**config.mk**
```make
export PLATFORM = asap7
export DESIGN_NAME = freq_gate_meas
export DESIGN_NICKNAME = d
export VERILOG_FILES = /design/src/rtl/freq_gate_meas.sv
export SDC_FILE = /design/constraint.sdc
export NUM_CORES = 1
export LEC_CHECK = 0
export ABC_CLOCK_PERIOD_IN_PS = 340
export BUFFER_PORTS_ARGS = -buffer_cell BUFx4_ASAP7_75t_R
export CORE_ASPECT_RATIO = 1.2
export CORE_UTILIZATION = 50
export CORNER = BC
export DETAILED_ROUTE_END_ITERATION = 6
export PLACE_DENSITY_LB_ADDON = 0.05
export SLEW_MARGIN = 20
export SYNTH_ARGS = -nofsm -noshare
export SYNTH_HDL_FRONTEND = slang
export SYNTH_SLANG_ARGS = --single-unit
```
**constraint.sdc**
```tcl
# times in ps, capacitances in fF
create_clock -name clk -period 340 [get_ports clk]
set_input_delay 34 -clock clk [delete_from_list [all_inputs] [get_ports clk]]
set_output_delay 34 -clock clk [all_outputs]
set_load 5 [all_outputs]
```
**src/rtl/freq_gate_meas.sv**
```systemverilog
// Gated frequency meter: counts synchronized rising edges of sig_in over a fixed
// gate window, converts the count to packed BCD with a bit-serial double dabble,
// then presents the binary and BCD results with a one-cycle valid strobe.
module freq_gate_meas #(
  parameter int unsigned GATE_CYCLES = 50_000_000,
  parameter int unsigned CNT_W       = 32,
  parameter int unsigned DIGITS      = 8
) (
  input  logic                clk,
  input  logic                rst_n,
  input  logic                sig_in,
  output logic                gate_active,
  output logic [CNT_W-1:0]    freq_bin,
  output logic [4*DIGITS-1:0] freq_bcd,
  output logic                overflow,
  output logic                result_valid
);

  localparam int unsigned TIMER_W = $clog2(GATE_CYCLES);
  localparam int unsigned BITS_W  = $clog2(CNT_W + 1);
  localparam int unsigned BCD_W   = 4 * DIGITS;

  localparam logic [TIMER_W-1:0] TIMER_LAST = TIMER_W'(GATE_CYCLES - 1);
  localparam logic [BITS_W-1:0]  BITS_LAST  = BITS_W'(CNT_W - 1);
  localparam logic [CNT_W-1:0]   CNT_MAX    = '1;

  typedef enum logic [1:0] {
    StGate,
    StConvert,
    StDone
  } state_e;

  state_e state_q, state_d;

  logic sync1_q, sync2_q, sync3_q;
  logic sig_edge;

  logic [TIMER_W-1:0] timer_q, timer_d;
  logic [CNT_W-1:0]   cnt_q, cnt_d;
  logic               ovf_bin_q, ovf_bin_d;

  logic [CNT_W-1:0]   bin_sr_q, bin_sr_d;
  logic [BCD_W-1:0]   bcd_sr_q, bcd_sr_d;
  logic               ovf_bcd_q, ovf_bcd_d;
  logic [BITS_W-1:0]  bit_q, bit_d;

  logic [CNT_W-1:0]   freq_bin_q, freq_bin_d;
  logic [BCD_W-1:0]   freq_bcd_q, freq_bcd_d;
  logic               overflow_q, overflow_d;

  // Double-dabble datapath: +3 on every nibble >= 5, then shift {bcd, bin} left.
  // The extra top bit of bcd_shift catches anything leaving the DIGITS range.
  logic [BCD_W-1:0] bcd_adj;
  logic [BCD_W:0]   bcd_shift;

  // Two-flop synchronizer plus a third flop for rising-edge detection.
  always_ff @(posedge clk or negedge rst_n) begin
    if (!rst_n) begin
      sync1_q <= 1'b0;
      sync2_q <= 1'b0;
      sync3_q <= 1'b0;
    end else begin
      sync1_q <= sig_in;
      sync2_q <= sync1_q;
      sync3_q <= sync2_q;
    end
  end

  assign sig_edge = sync2_q & ~sync3_q;

  // Nibble correction and one-bit shift of the BCD accumulator.
  always_comb begin
    bcd_adj = '0;
    for (int i = 0; i < int'(DIGITS); i++) begin
      bcd_adj[4*i +: 4] = (bcd_sr_q[4*i +: 4] >= 4'd5) ? bcd_sr_q[4*i +: 4] + 4'd3
                                                        : bcd_sr_q[4*i +: 4];
    end
    bcd_shift = {bcd_adj, bin_sr_q[CNT_W-1]};
  end

  // Next-state logic for the gate / convert / done sequencer and its datapath.
  always_comb begin
    state_d    = state_q;
    timer_d    = timer_q;
    cnt_d      = cnt_q;
    ovf_bin_d  = ovf_bin_q;
    bin_sr_d   = bin_sr_q;
    bcd_sr_d   = bcd_sr_q;
    ovf_bcd_d  = ovf_bcd_q;
    bit_d      = bit_q;
    freq_bin_d = freq_bin_q;
    freq_bcd_d = freq_bcd_q;
    overflow_d = overflow_q;

    unique case (state_q)
      StGate: begin
        // An edge arriving while already at full scale marks the count as saturated.
        if (sig_edge) begin
          if (cnt_q == CNT_MAX) begin
            ovf_bin_d = 1'b1;
          end else begin
            cnt_d = cnt_q + CNT_W'(1);
          end
        end
        if (timer_q == TIMER_LAST) begin
          // cnt_d already includes an edge seen in this final gate cycle.
          timer_d   = '0;
          bin_sr_d  = cnt_d;
          bcd_sr_d  = '0;
          ovf_bcd_d = 1'b0;
          bit_d     = '0;
          state_d   = StConvert;
        end else begin
          timer_d = timer_q + TIMER_W'(1);
        end
      end

      StConvert: begin
        bin_sr_d  = bin_sr_q << 1;
        bcd_sr_d  = bcd_shift[BCD_W-1:0];
        ovf_bcd_d = ovf_bcd_q | bcd_shift[BCD_W];
        bit_d     = bit_q + BITS_W'(1);
        if (bit_q == BITS_LAST) begin
          // Results land as DONE is entered so they are valid alongside the strobe.
          freq_bin_d = cnt_q;
          freq_bcd_d = ovf_bcd_d ? {DIGITS{4'h9}} : bcd_sr_d;
          overflow_d = ovf_bin_q | ovf_bcd_d;
          state_d    = StDone;
        end
      end

      StDone: begin
        cnt_d     = '0;
        ovf_bin_d = 1'b0;
        ovf_bcd_d = 1'b0;
        state_d   = StGate;
      end

      default: begin
        state_d = StGate;
      end
    endcase
  end

  // Sequencer, counters, conversion registers and result latches.
  always_ff @(posedge clk or negedge rst_n) begin
    if (!rst_n) begin
      state_q    <= StGate;
      timer_q    <= '0;
      cnt_q      <= '0;
      ovf_bin_q  <= 1'b0;
      bin_sr_q   <= '0;
      bcd_sr_q   <= '0;
      ovf_bcd_q  <= 1'b0;
      bit_q      <= '0;
      freq_bin_q <= '0;
      freq_bcd_q <= '0;
      overflow_q <= 1'b0;
    end else begin
      state_q    <= state_d;
      timer_q    <= timer_d;
      cnt_q      <= cnt_d;
      ovf_bin_q  <= ovf_bin_d;
      bin_sr_q   <= bin_sr_d;
      bcd_sr_q   <= bcd_sr_d;
      ovf_bcd_q  <= ovf_bcd_d;
      bit_q      <= bit_d;
      freq_bin_q <= freq_bin_d;
      freq_bcd_q <= freq_bcd_d;
      overflow_q <= overflow_d;
    end
  end

  // The state resets to GATE, so qualify with rst_n to hold gate_active low in reset.
  assign gate_active  = rst_n & (state_q == StGate);
  assign result_valid = (state_q == StDone);
  assign freq_bin     = freq_bin_q;
  assign freq_bcd     = freq_bcd_q;
  assign overflow     = overflow_q;

endmodule

```
==> results of run 1 <==
-- per-layer routing --
metal / wire [um] / share of wire (%) / track usage [%]
M7: 0 / 0 / 0
M6: 0 / 0 / 0
M5: 52 / 1.7 / 1.879
M4: 230 / 7.7 / 1.981
M3: 1558 / 52 / 20.81
M2: 1160 / 39 / 23.12
-- worst paths after layout --
check | to | cells past startpoint | slack [ps]
min in group clk | sync1_q$_DFF_PN0_ | 4 | 6
worst min register to register | sync2_q$_DFF_PN0_ | 1 | 31
worst min-delay path | bin_sr_q[7]$_DFFE_PN0P_ | 4 | 3
worst max register to register | cnt_q[31]$_DFFE_PN0P_ | 6 | 57
max in group asynchronous | bcd_sr_q[8]$_DFFE_PN0P_ | 4 | 239
worst max-delay path | result_valid | 4 | 52
-- cell usage after synthesis (2+ instances only) --
cell type	instances
DFFASRHQNx1	200
INVx1	140
OR3x1	83
AO21x1	74
BUFx2	57
OA21x2	56
NAND2x1	49
OAI21x1	46
OAI22x1	40
AND3x1	37
AO32x1	26
AND2x2	22
OR4x1	22
AOI21x1	21
XNOR2x2	20
NOR2x1	18
OR2x2	16
XOR2x2	16
OA211x2	11
AND4x1	10
OR5x1	6
AO22x1	5
NOR3x1	5
AO221x1	4
AOI22x1	4
AO222x2	3
AO31x2	3
AND5x1	2
BUFx3	2
BUFx6f	2
-- sequential cells by signal (all words and copies together), names as in the netlist --
register	count
state_q	2
freq_bcd	32
sync3_q	1
ovf_bcd_q	1
freq_bin	32
bit_q	6
cnt_q	32
sync1_q	1
bin_sr_q	32
bcd_sr_q	32
ovf_bin_q	1
timer_q	26
overflow	1
sync2_q	1
-- power groups by stage --
stage          registers [mW]  logic (mW)  clock network (mW)
6_report                0.524      0.0952               0.687
4_1_cts                 0.524      0.0945               0.694
5_1_grt                 0.525       0.101               0.720
3_5_place_dp            0.537      0.0929                   0
2_1_floorplan           0.534      0.0704                   0
3_3_place_gp            0.537      0.0922                   0
-- timing repair --
action	in CTS	in global routing
endpoints found under the setup margin	0	0
gates resized for setup	0	0
hold buffers	6	0
endpoints found under the hold margin	5	0
-- cells by family after synthesis --
group	synth area share, %
and+or+nand+nor	16.61
other	0.02884
DFF	49.99
buffers and inverters	7.201
AOI/OAI and AO/OA	22.25
xor gates and xnor gates	3.922
-- stage by stage --
| step | worst slack, ps | std cells | util, % | total power [mW] |
|---|---|---|---|---|
| after floorplan | 83.73 | 1210 | - | 0.6044 |
| after global placement | 65.56 | 1374 | 56.40 | 0.6294 |
| after detailed placement | 63.92 | 1374 | 56.40 | 0.6300 |
| after CTS | 53.48 | 1411 | 58.55 | 1.313 |
| after global routing | 42.33 | 1411 | 58.55 | 1.346 |
| final | 51.89 | 1411 | 58.55 | 1.307 |
-- critical path, stage by stage (launching register included) --
cell and delay, ps:
DFFASRHQNx1 73, BUFx3 38, INVx1 17, AND2x2 27
BUFx4 27
-- area by class of cell --
| class | instances | area, um^2 |
|---|---|---|
| clock buffers | 18 | 3.601 |
| clock inverters | 13 | 2.391 |
| fillers | 1680 | 124.0 |
| inverters | 141 | 6.182 |
| multi-input cells | 607 | 64.94 |
| flip-flops and latches | 200 | 75.82 |
| well taps | 140 | 4.082 |
| tie cells | 200 | 8.748 |
| repair buffers | 92 | 9.317 |
==> run_results.csv, run 1 <==
group,metric,value,unit
finish,n_antenna_cell,0,
clock_network,post-cts-setup-buffer-count,0,
floorplan,core,299.0,um^2
timing,setup_viol,0,
timing,setup_tns,0,ps
setup_path,start_kind,"register",
power,ir_drop,4025,uV
setup_path,critPathArrivalTime,254,ps
grt,grt_pass1_vias,9345,
setup_path,critPathCaptureType,"output pin",
finish,finalNetCount,1262,
timing,period_minus_slack,288.1,ps
logic_synthesis,ys_ff_latch,200,
logic_synthesis,synth_area,151.7,um^2
logic_synthesis,synthArstFlopShare,100.0,%
timing,timing.final.max_slew_violations,0,
power,power.internal,0.8671,mW
timing,hold_viol_final,0,
timing,clock.fmax,3471,MHz
timing,period_share,84.74,%
logic_synthesis,synthCells,1011,
logic_synthesis,post_synth.cell_area_avg,0.1500,um^2
grt,grt_max_degree,119,
min_path,hold_path_class,"primary input to asynchronous set/reset pin",
setup_path,critPathMaxFanout,16,
route,drc,0,
floorplan,start_util,50.72,%
route,ant_nets,0,
floorplan,dieHeight,21.08,um
clock_network,path_clk_slew,18,ps
clock_network,cts_tree,"built",
route,drt_iter0_markers,223,
timing,hold_ws,3.252,ps
timing,grt_setup_unrepaired,"no",
power,p_sw,0.4395,mW
logic_synthesis,synthFlopType,"DFFASRHQNx1",
finish,drive_gt1_share,21.79,%
route,route.vias.total,10270,
setup_path,worstSetupPathType,"register to output pin",
floorplan,dieArea,377.3,um^2
logic_synthesis,ys_seq_area_share,49.99,%
timing,finClkSkew,6.419,ps
finish,syn_to_final_growth,15.44,%
power,seq_power_share,40.1,%
outcome,run_status,"completed",
power,p_comb_share,7.3,%
finish,layout_common_cells,"DFFASRHQNx1 (200), TIEHIx1 (200), INVx1 (140)",
power,swShare,33.63,%
placement,numPortBuffers,69,
power,p_clk_share,52.6,%
placement,place_hpwl,1.972,mm
floorplan,die_width,17.90,um
setup_path,r2r-start,"cnt_q[12]$_DFFE_PN0P_",
setup_path,critical_path_required,306,ps
clock_network,clk_latency,66,ps
power,p_per_area,7463,nW/um^2
logic_synthesis,ys_warn_count,1,
finish,design_area,175.1,um^2
power,p_leak,85.45,nW
grt,grt_pass1_wl,4.789,mm
route,routed_wl,3.001,mm
floorplan,rows,70,
run,maxCapViolCount,0,
route,drt-pass1-iter-count,4,
placement,dpl-instance-area,168.6,um^2
grt,grt_usage,9.805,%
logic_synthesis,synth_top_cell_by_area,"DFFASRHQNx1",
clock_network,cts.htree.levels,4,
timing,worst_slew_pin_slew,219.6,ps
logic_synthesis,synth_top_area_share,49.99,%
timing,slew-limit-headroom,31.37,%
setup_path,cp-startpoint,"state_q[1]$_DFFE_PN0P_",
route,vias_per_cell,7.279,
clock_network,cts.sinks,200,
clock_network,root_buffer,"BUFx4",
floorplan,num_io_pins,70,
clock_network,clock_path_buffers,2,
clock_network,cts_buffers,17,
logic_synthesis,synth.distinct_cells,41,
placement,gp_congestion,0.5472,
grt,globalRouteOverflowTotal,0,
logic_synthesis,synthTopCellsByArea,"DFFASRHQNx1 (50%), OR3x1 (4.8%), AO21x1 (4.3%)",
route,wire_per_inst,2.127,um
Power figures use the tool's default switching activity.
==> inputs of run 2 (changes only) <==
--- a/config.mk
+++ b/config.mk
@@ -5,7 +5,8 @@
 export SDC_FILE = /design/constraint.sdc
 export NUM_CORES = 1
 export LEC_CHECK = 0
-export ABC_CLOCK_PERIOD_IN_PS = 340
+export ABC_AREA = 1
+export ABC_CLOCK_PERIOD_IN_PS = 250
 export BUFFER_PORTS_ARGS = -buffer_cell BUFx4_ASAP7_75t_R
 export CORE_ASPECT_RATIO = 1.2
 export CORE_UTILIZATION = 50
==> constraint.sdc (replaced) <==
# times in ps, capacitances in fF
create_clock -name clk -period 250 [get_ports clk]
set_input_delay 25 -clock clk [delete_from_list [all_inputs] [get_ports clk]]
set_output_delay 25 -clock clk [all_outputs]
set_load 5 [all_outputs]
==> run 2 against run 1 <==
Net effect:
- final cell count up 17%
- flip-flop and latch count unchanged
- hold slack better by 0.31 ps
- via count up 6.2%
- register-to-register slack worse by 49 ps
- routed wire length up 8.0%
- setup slack worse by 44 ps
- sequential share of layout area down 4.5 points
- first-iteration DRC count up 17%
- critical path depth up 5
- sequential power up 37%
- synthesized cell count up 17%
==> run_results.csv, run 2 <==
group,metric,value,unit
outcome,run_status,"completed",
placement,place_hpwl,2.436,mm
logic_synthesis,synthCells,1183,
setup_path,critPathCaptureType,"register",
setup_path,cp_common_cell,"NAND2x1",
setup_path,r2r-start,"timer_q[22]$_DFFE_PN0P_",
logic_synthesis,ys_seq_area_share,45.26,%
timing,clock.fmax,4133,MHz
finish,n_antenna_cell,0,
clock_network,clock_path_buffers,2,
route,ant_nets,0,
timing,grt_setup_unrepaired,"no",
power,p_comb_share,9.9,%
clock_network,cts_tree,"built",
grt,grt_max_degree,73,
logic_synthesis,synth.distinct_cells,34,
logic_synthesis,ys_ff_latch,200,
timing,timing.final.max_slew_violations,0,
clock_network,root_buffer,"BUFx4",
floorplan,rows,73,
floorplan,start_util,51.10,%
power,seq_power_share,38.6,%
setup_path,critPathMaxFanout,20,
setup_path,worstSetupPathType,"register to register",
floorplan,num_io_pins,70,
finish,finalNetCount,1495,
setup_path,critPathArrivalTime,292,ps
placement,gp_congestion,0.5585,
finish,syn_to_final_growth,16.68,%
floorplan,die_width,18.71,um
timing,hold_viol_final,0,
setup_path,cp-startpoint,"timer_q[22]$_DFFE_PN0P_",
floorplan,core,327.8,um^2
power,p_clk_share,51.5,%
logic_synthesis,synthFlopType,"DFFASRHQNx1",
route,drt_iter0_markers,262,
route,routed-wl-m4,207,um
route,drt-pass1-iter-count,3,
finish,layout_common_cells,"DFFASRHQNx1 (200), TIEHIx1 (200), INVx1 (198)",
timing,setup_tns,0,ps
route,wire_per_inst,1.964,um
power,ir_drop,7541,uV
clock_network,cts.htree.levels,4,
logic_synthesis,synthTopCellsByArea,"DFFASRHQNx1 (45%), OAI21x1 (7.2%), NOR2x1 (6.0%)",
timing,finClkSkew,4.741,ps
setup_path,critPathSlowestCell,"DFFASRHQNx1",
timing,period_share,96.78,%
timing,slew-limit-headroom,46.76,%
logic_synthesis,synth_area,167.5,um^2
power,power.internal,1.255,mW
logic_synthesis,synthMostInstantiatedCell,"DFFASRHQNx1",
logic_synthesis,synth_top_area_share,45.26,%
timing,setup_viol,0,
timing,worst_slew_pin_slew,170.4,ps
floorplan,dieHeight,22.05,um
route,drc,0,
grt,globalRouteOverflowTotal,0,
grt,grt_pass1_wl,5.220,mm
power,swShare,32.37,%
placement,numPortBuffers,69,
timing,period_minus_slack,242.0,ps
route,wl_m3,1.709,mm
run,maxCapViolCount,0,
setup_path,slowest_delay,53,ps
route,wl_m2,1.281,mm
logic_synthesis,synth_top_cell_by_area,"DFFASRHQNx1",
timing,hold_ws,3.567,ps
logic_synthesis,ys_warn_count,1,
power,p_per_area,9492,nW/um^2
route,vias_per_cell,6.608,
grt,grt_pass1_vias,10234,
power,p_leak,102.4,nW
clock_network,cts_buffers,17,
clock_network,path_clk_slew,16,ps
setup_path,critical_path_required,300,ps
route,route.vias.total,10904,
floorplan,dieArea,412.5,um^2
logic_synthesis,synthArstFlopShare,100.0,%
clock_network,clk_latency,66,ps
finish,fillers,1871,
logic_synthesis,post_synth.cell_area_avg,0.1416,um^2
clock_network,cts.sinks,200,
min_path,hold_path_class,"primary input to asynchronous set/reset pin",
finish,drive_gt1_share,20.28,%
power,p_sw,0.6005,mW
logic_synthesis,synth_common_cells,"DFFASRHQNx1 (200), INVx1 (198), NOR2x1 (115)",
grt,grt_usage,9.915,%
setup_path,worstPathCellList,"NOR2x1, AND3x1, AND2x2, INVx1, OAI21x1, NAND2x1, BUFx6f, AOI21x1, NAND2x1",
setup_path,start_kind,"register",
route,routed_wl,3.241,mm
-- run 2: per-stage QoR --
step / util, % / area (um^2) / total power [mW] / setup WS (ps) / cells
finish: 59.62 / 195.4 / 1.855 / 8.041 / 1650
CTS: 59.58 / 195.3 / 1.869 / 8.921 / 1650
global placement: 57.81 / 189.5 / 0.9129 / 12.54 / 1612
floorplan: - / 176.2 / 0.8767 / 26.29 / 1382
global route: 59.62 / 195.4 / 1.912 / 2.425 / 1650
detailed placement: 57.81 / 189.5 / 0.9136 / 10.94 / 1612
-- run 2: final timing paths --
| path | slack [ps] | cells past startpoint | endpoint |
|---|---|---|---|
| worst max-delay path | 8 | 9 | bin_sr_q[16]$_DFFE_PN0P_ |
| max in group asynchronous | 184 | 4 | freq_bcd[27]$_DFFE_PN0P_ |
| worst min register to register | 28 | 1 | sync2_q$_DFF_PN0_ |
| worst min-delay path | 4 | 4 | freq_bcd[6]$_DFFE_PN0P_ |
| worst max register to register | 8 | 9 | bin_sr_q[16]$_DFFE_PN0P_ |
| min in group clk | 11 | 5 | sync1_q$_DFF_PN0_ |
-- run 2: power groups by stage --
stage               clock network [mW]  registers (mW)  logic [mW]
floorplan                            0           0.725       0.151
global route                      1.00           0.716       0.194
finish                           0.956           0.716       0.183
global placement                     0           0.733       0.180
detailed placement                   0           0.734       0.180
CTS                              0.970           0.716       0.183
-- run 2: kinds of logic after synthesis --
group / after synthesis / synth area share, %
compound gates: 293 / 20.02
xor+xnor: 43 / 4.126
buf+inv: 257 / 8.173
flops: 200 / 45.26
other cells: 1 / 0.02611
simple gates: 389 / 22.40
-- run 2: what timing repair did --
item,in CTS,in global routing
setup buffers,0,0
gates resized for setup,0,1
endpoints found under the setup margin,0,1
hold buffers,7,0
hold endpoints to repair,26,0
-- run 2: final cells by class --
class                           instances  area, um^2  area share [%]
Clock inverter                          8      0.9040          0.4625
Clock buffer                           23       4.389           2.245
Multi-Input combinational cell        725       78.11           39.96
Tie cell                              200       8.748           4.476
Inverter                              203       8.996           4.603
Timing Repair Buffer                  145       14.23           7.281
Sequential cell                       200       75.82           38.79
Tap cell                              146       4.257           2.178
-- run 2: worst max-delay path: cells and delay by family (launching register included) --
kind                   cells  cell delay [ps]
AO/OA/AOI/OAI              2               26
buffers and inverters      2               27
flip-flops                 1               53
AND/OR/NAND/NOR            5               95
-- run 2: layer usage --
metal,track usage (%),up-vias,part of all wire (%)
M7,0,-,0
M6,0,0,0
M5,1.829,0,1.3
M4,1.992,40,6.4
M3,21.09,400,53
M2,23.45,6271,40
M1,-,4193,-
==> inputs of run 3 (changes only) <==
--- a/config.mk
+++ b/config.mk
@@ -13,6 +13,7 @@
 export CORNER = BC
 export DETAILED_ROUTE_END_ITERATION = 6
 export PLACE_DENSITY_LB_ADDON = 0.05
+export REMOVE_ABC_BUFFERS = 1
 export SLEW_MARGIN = 20
 export SYNTH_ARGS = -nofsm -noshare
 export SYNTH_HDL_FRONTEND = slang
==> run 3 against run 2 <==
Net effect:
- clock power about the same
- fmax is 0.19% lower
- register-to-register slack about the same
==> run_results.csv, run 3 (synthesized netlist as in run 2, its figures left out) <==
group,metric,value,unit
route,routed_wl,3.292,mm
clock_network,cts_tree,"built",
timing,setup_viol,0,
route,route.vias.total,11083,
run,maxCapViolCount,0,
route,vias_per_cell,6.725,
setup_path,r2r_slack,8,ps
setup_path,worstPathCellList,"OR4x1, OR4x2, BUFx24, INVx3, OAI22x1",
timing,finClkSkew,10.94,ps
setup_path,critPathArrivalTime,298,ps
placement,gp_congestion,0.5848,
setup_path,worstSetupPathType,"register to register",
floorplan,num_io_pins,70,
grt,grt_usage,10.04,%
floorplan,start_util,51.10,%
route,ant_nets,0,
timing,slew-limit-headroom,25.18,%
route,wl_m3,1.704,mm
setup_path,critPathSlowestCell,"OR4x2",
outcome,run_status,"completed",
power,ir_drop,6626,uV
finish,utilization,59.68,%
clock_network,clk_latency,71,ps
setup_path,slowest_delay,45,ps
route,wire_per_inst,1.998,um
setup_path,critical_path_required,306,ps
timing,clock.fmax,4125,MHz
min_path,hold_path_class,"primary input to asynchronous set/reset pin",
finish,drive_gt1_share,20.31,%
route,drt-pass1-iter-count,3,
route,drt_iter0_markers,195,
grt,grt_pass1_vias,10283,
clock_network,cts.sinks,200,
grt,grt_pass1_wl,5.293,mm
timing,worst_slew_pin_slew,239.4,ps
route,drc,0,
grt,grt_max_degree,95,
power,p_per_area,9459,nW/um^2
timing,period_minus_slack,242.4,ps
timing,setup_tns,0,ps
clock_network,root_buffer,"BUFx4",
placement,place_hpwl,2.360,mm
timing,period_share,96.97,%
power,p_total,1.851,mW
setup_path,start_kind,"register",
placement,numPortBuffers,69,
floorplan,die_width,18.71,um
power,p_leak,103.6,nW
floorplan,dieHeight,22.05,um
floorplan,core,327.8,um^2
finish,seq_area,75.82,um^2
finish,layout_common_cells,"DFFASRHQNx1 (200), TIEHIx1 (200), INVx1 (196)",
finish,multiInputGateArea,78.03,um^2
finish,fillers,1848,
timing,grt_setup_unrepaired,"no",
clock_network,clock_path_buffers,2,
timing,hold_ws,7.721,ps
timing,hold_viol_final,0,
clock_network,cts_buffers,17,
timing,timing.final.max_slew_violations,0,
setup_path,critPathMaxFanout,39,
floorplan,rows,73,
floorplan,dieArea,412.5,um^2
grt,globalRouteOverflowTotal,0,
clock_network,cts.htree.levels,4,
route,routed-wl-m4,247,um
clock_network,path_clk_slew,15,ps
route,wl_m2,1.293,mm
finish,finalNetCount,1492,
finish,n_antenna_cell,0,
finish,syn_to_final_growth,16.80,%
setup_path,critPathCaptureType,"register",
[run 3: changes by cell type in the layout (fill, tap and decap cells not counted), sizes merged]
cell,previous run,this run
INV,210,212
BUF,168,164
[run 3: critical path, delay by kind of cell, from the launching register on]
kind	cells	cell delay [ps]
AOI/OAI and AO/OA	1	14
buffers and inverters	2	66
and+or+nand+nor	2	84
DFF	1	44
[run 3: area by class of cell]
type                    count  share of cell area [%]
clock buffers              22                   2.072
clock inverters            10                  0.5962
inverters                 203                   4.620
multi-input cells         725                   39.88
flip-flops and latches    200                   38.75
well taps                 146                   2.176
tie cells                 200                   4.471
repair buffers            142                   7.430
[run 3: through the flow]
step	worst slack [ps]	instances	cell area, um^2
4_1_cts	2.586	1647	195.4
3_5_place_dp	15.00	1606	189.3
5_1_grt	2.678	1648	195.6
6_report	7.582	1648	195.6
2_1_floorplan	-351.9	1328	171.5
3_3_place_gp	18.88	1606	189.3
[run 3: power by group]
group	leakage, nW	total, mW	internal [mW]	switching (mW)
Combinational	79.0	0.184	0.0520	0.132
Clock	4.58	0.953	0.477	0.476
Sequential	20.1	0.714	0.696	0.0187
[run 3: metal layers]
metal	vias up	global-route usage [%]	share of wire [%]
M7	-	0	0
M6	0	0	0
M5	0	1.967	1.4
M4	41	2.117	7.5
M3	484	21.29	52
M2	6370	23.64	39
M1	4188	-	-
[run 3: final timing paths]
kind                                      start                  endpoint  depth (start not counted)
setup / recovery           bit_q[3]$_DFFE_PN0P_  freq_bcd[30]$_DFFE_PN0P_                          5
setup reg to reg           bit_q[3]$_DFFE_PN0P_  freq_bcd[30]$_DFFE_PN0P_                          5
hold reg to reg               sync1_q$_DFF_PN0_         sync2_q$_DFF_PN0_                          1
hold / removal                            rst_n     cnt_q[11]$_DFFE_PN0P_                          5
max in group asynchronous                 rst_n  freq_bcd[28]$_DFFE_PN0P_                          5
min in group clk                         sig_in         sync1_q$_DFF_PN0_                          5
[run 3: what timing repair did]
item	4_1_cts	5_1_grt
hold buffers	7	1
resized for setup	6	5
cloned	1	0
setup buffers	1	0
pin swaps	0	0
endpoints found under the hold margin	20	5
setup endpoints to repair	1	13
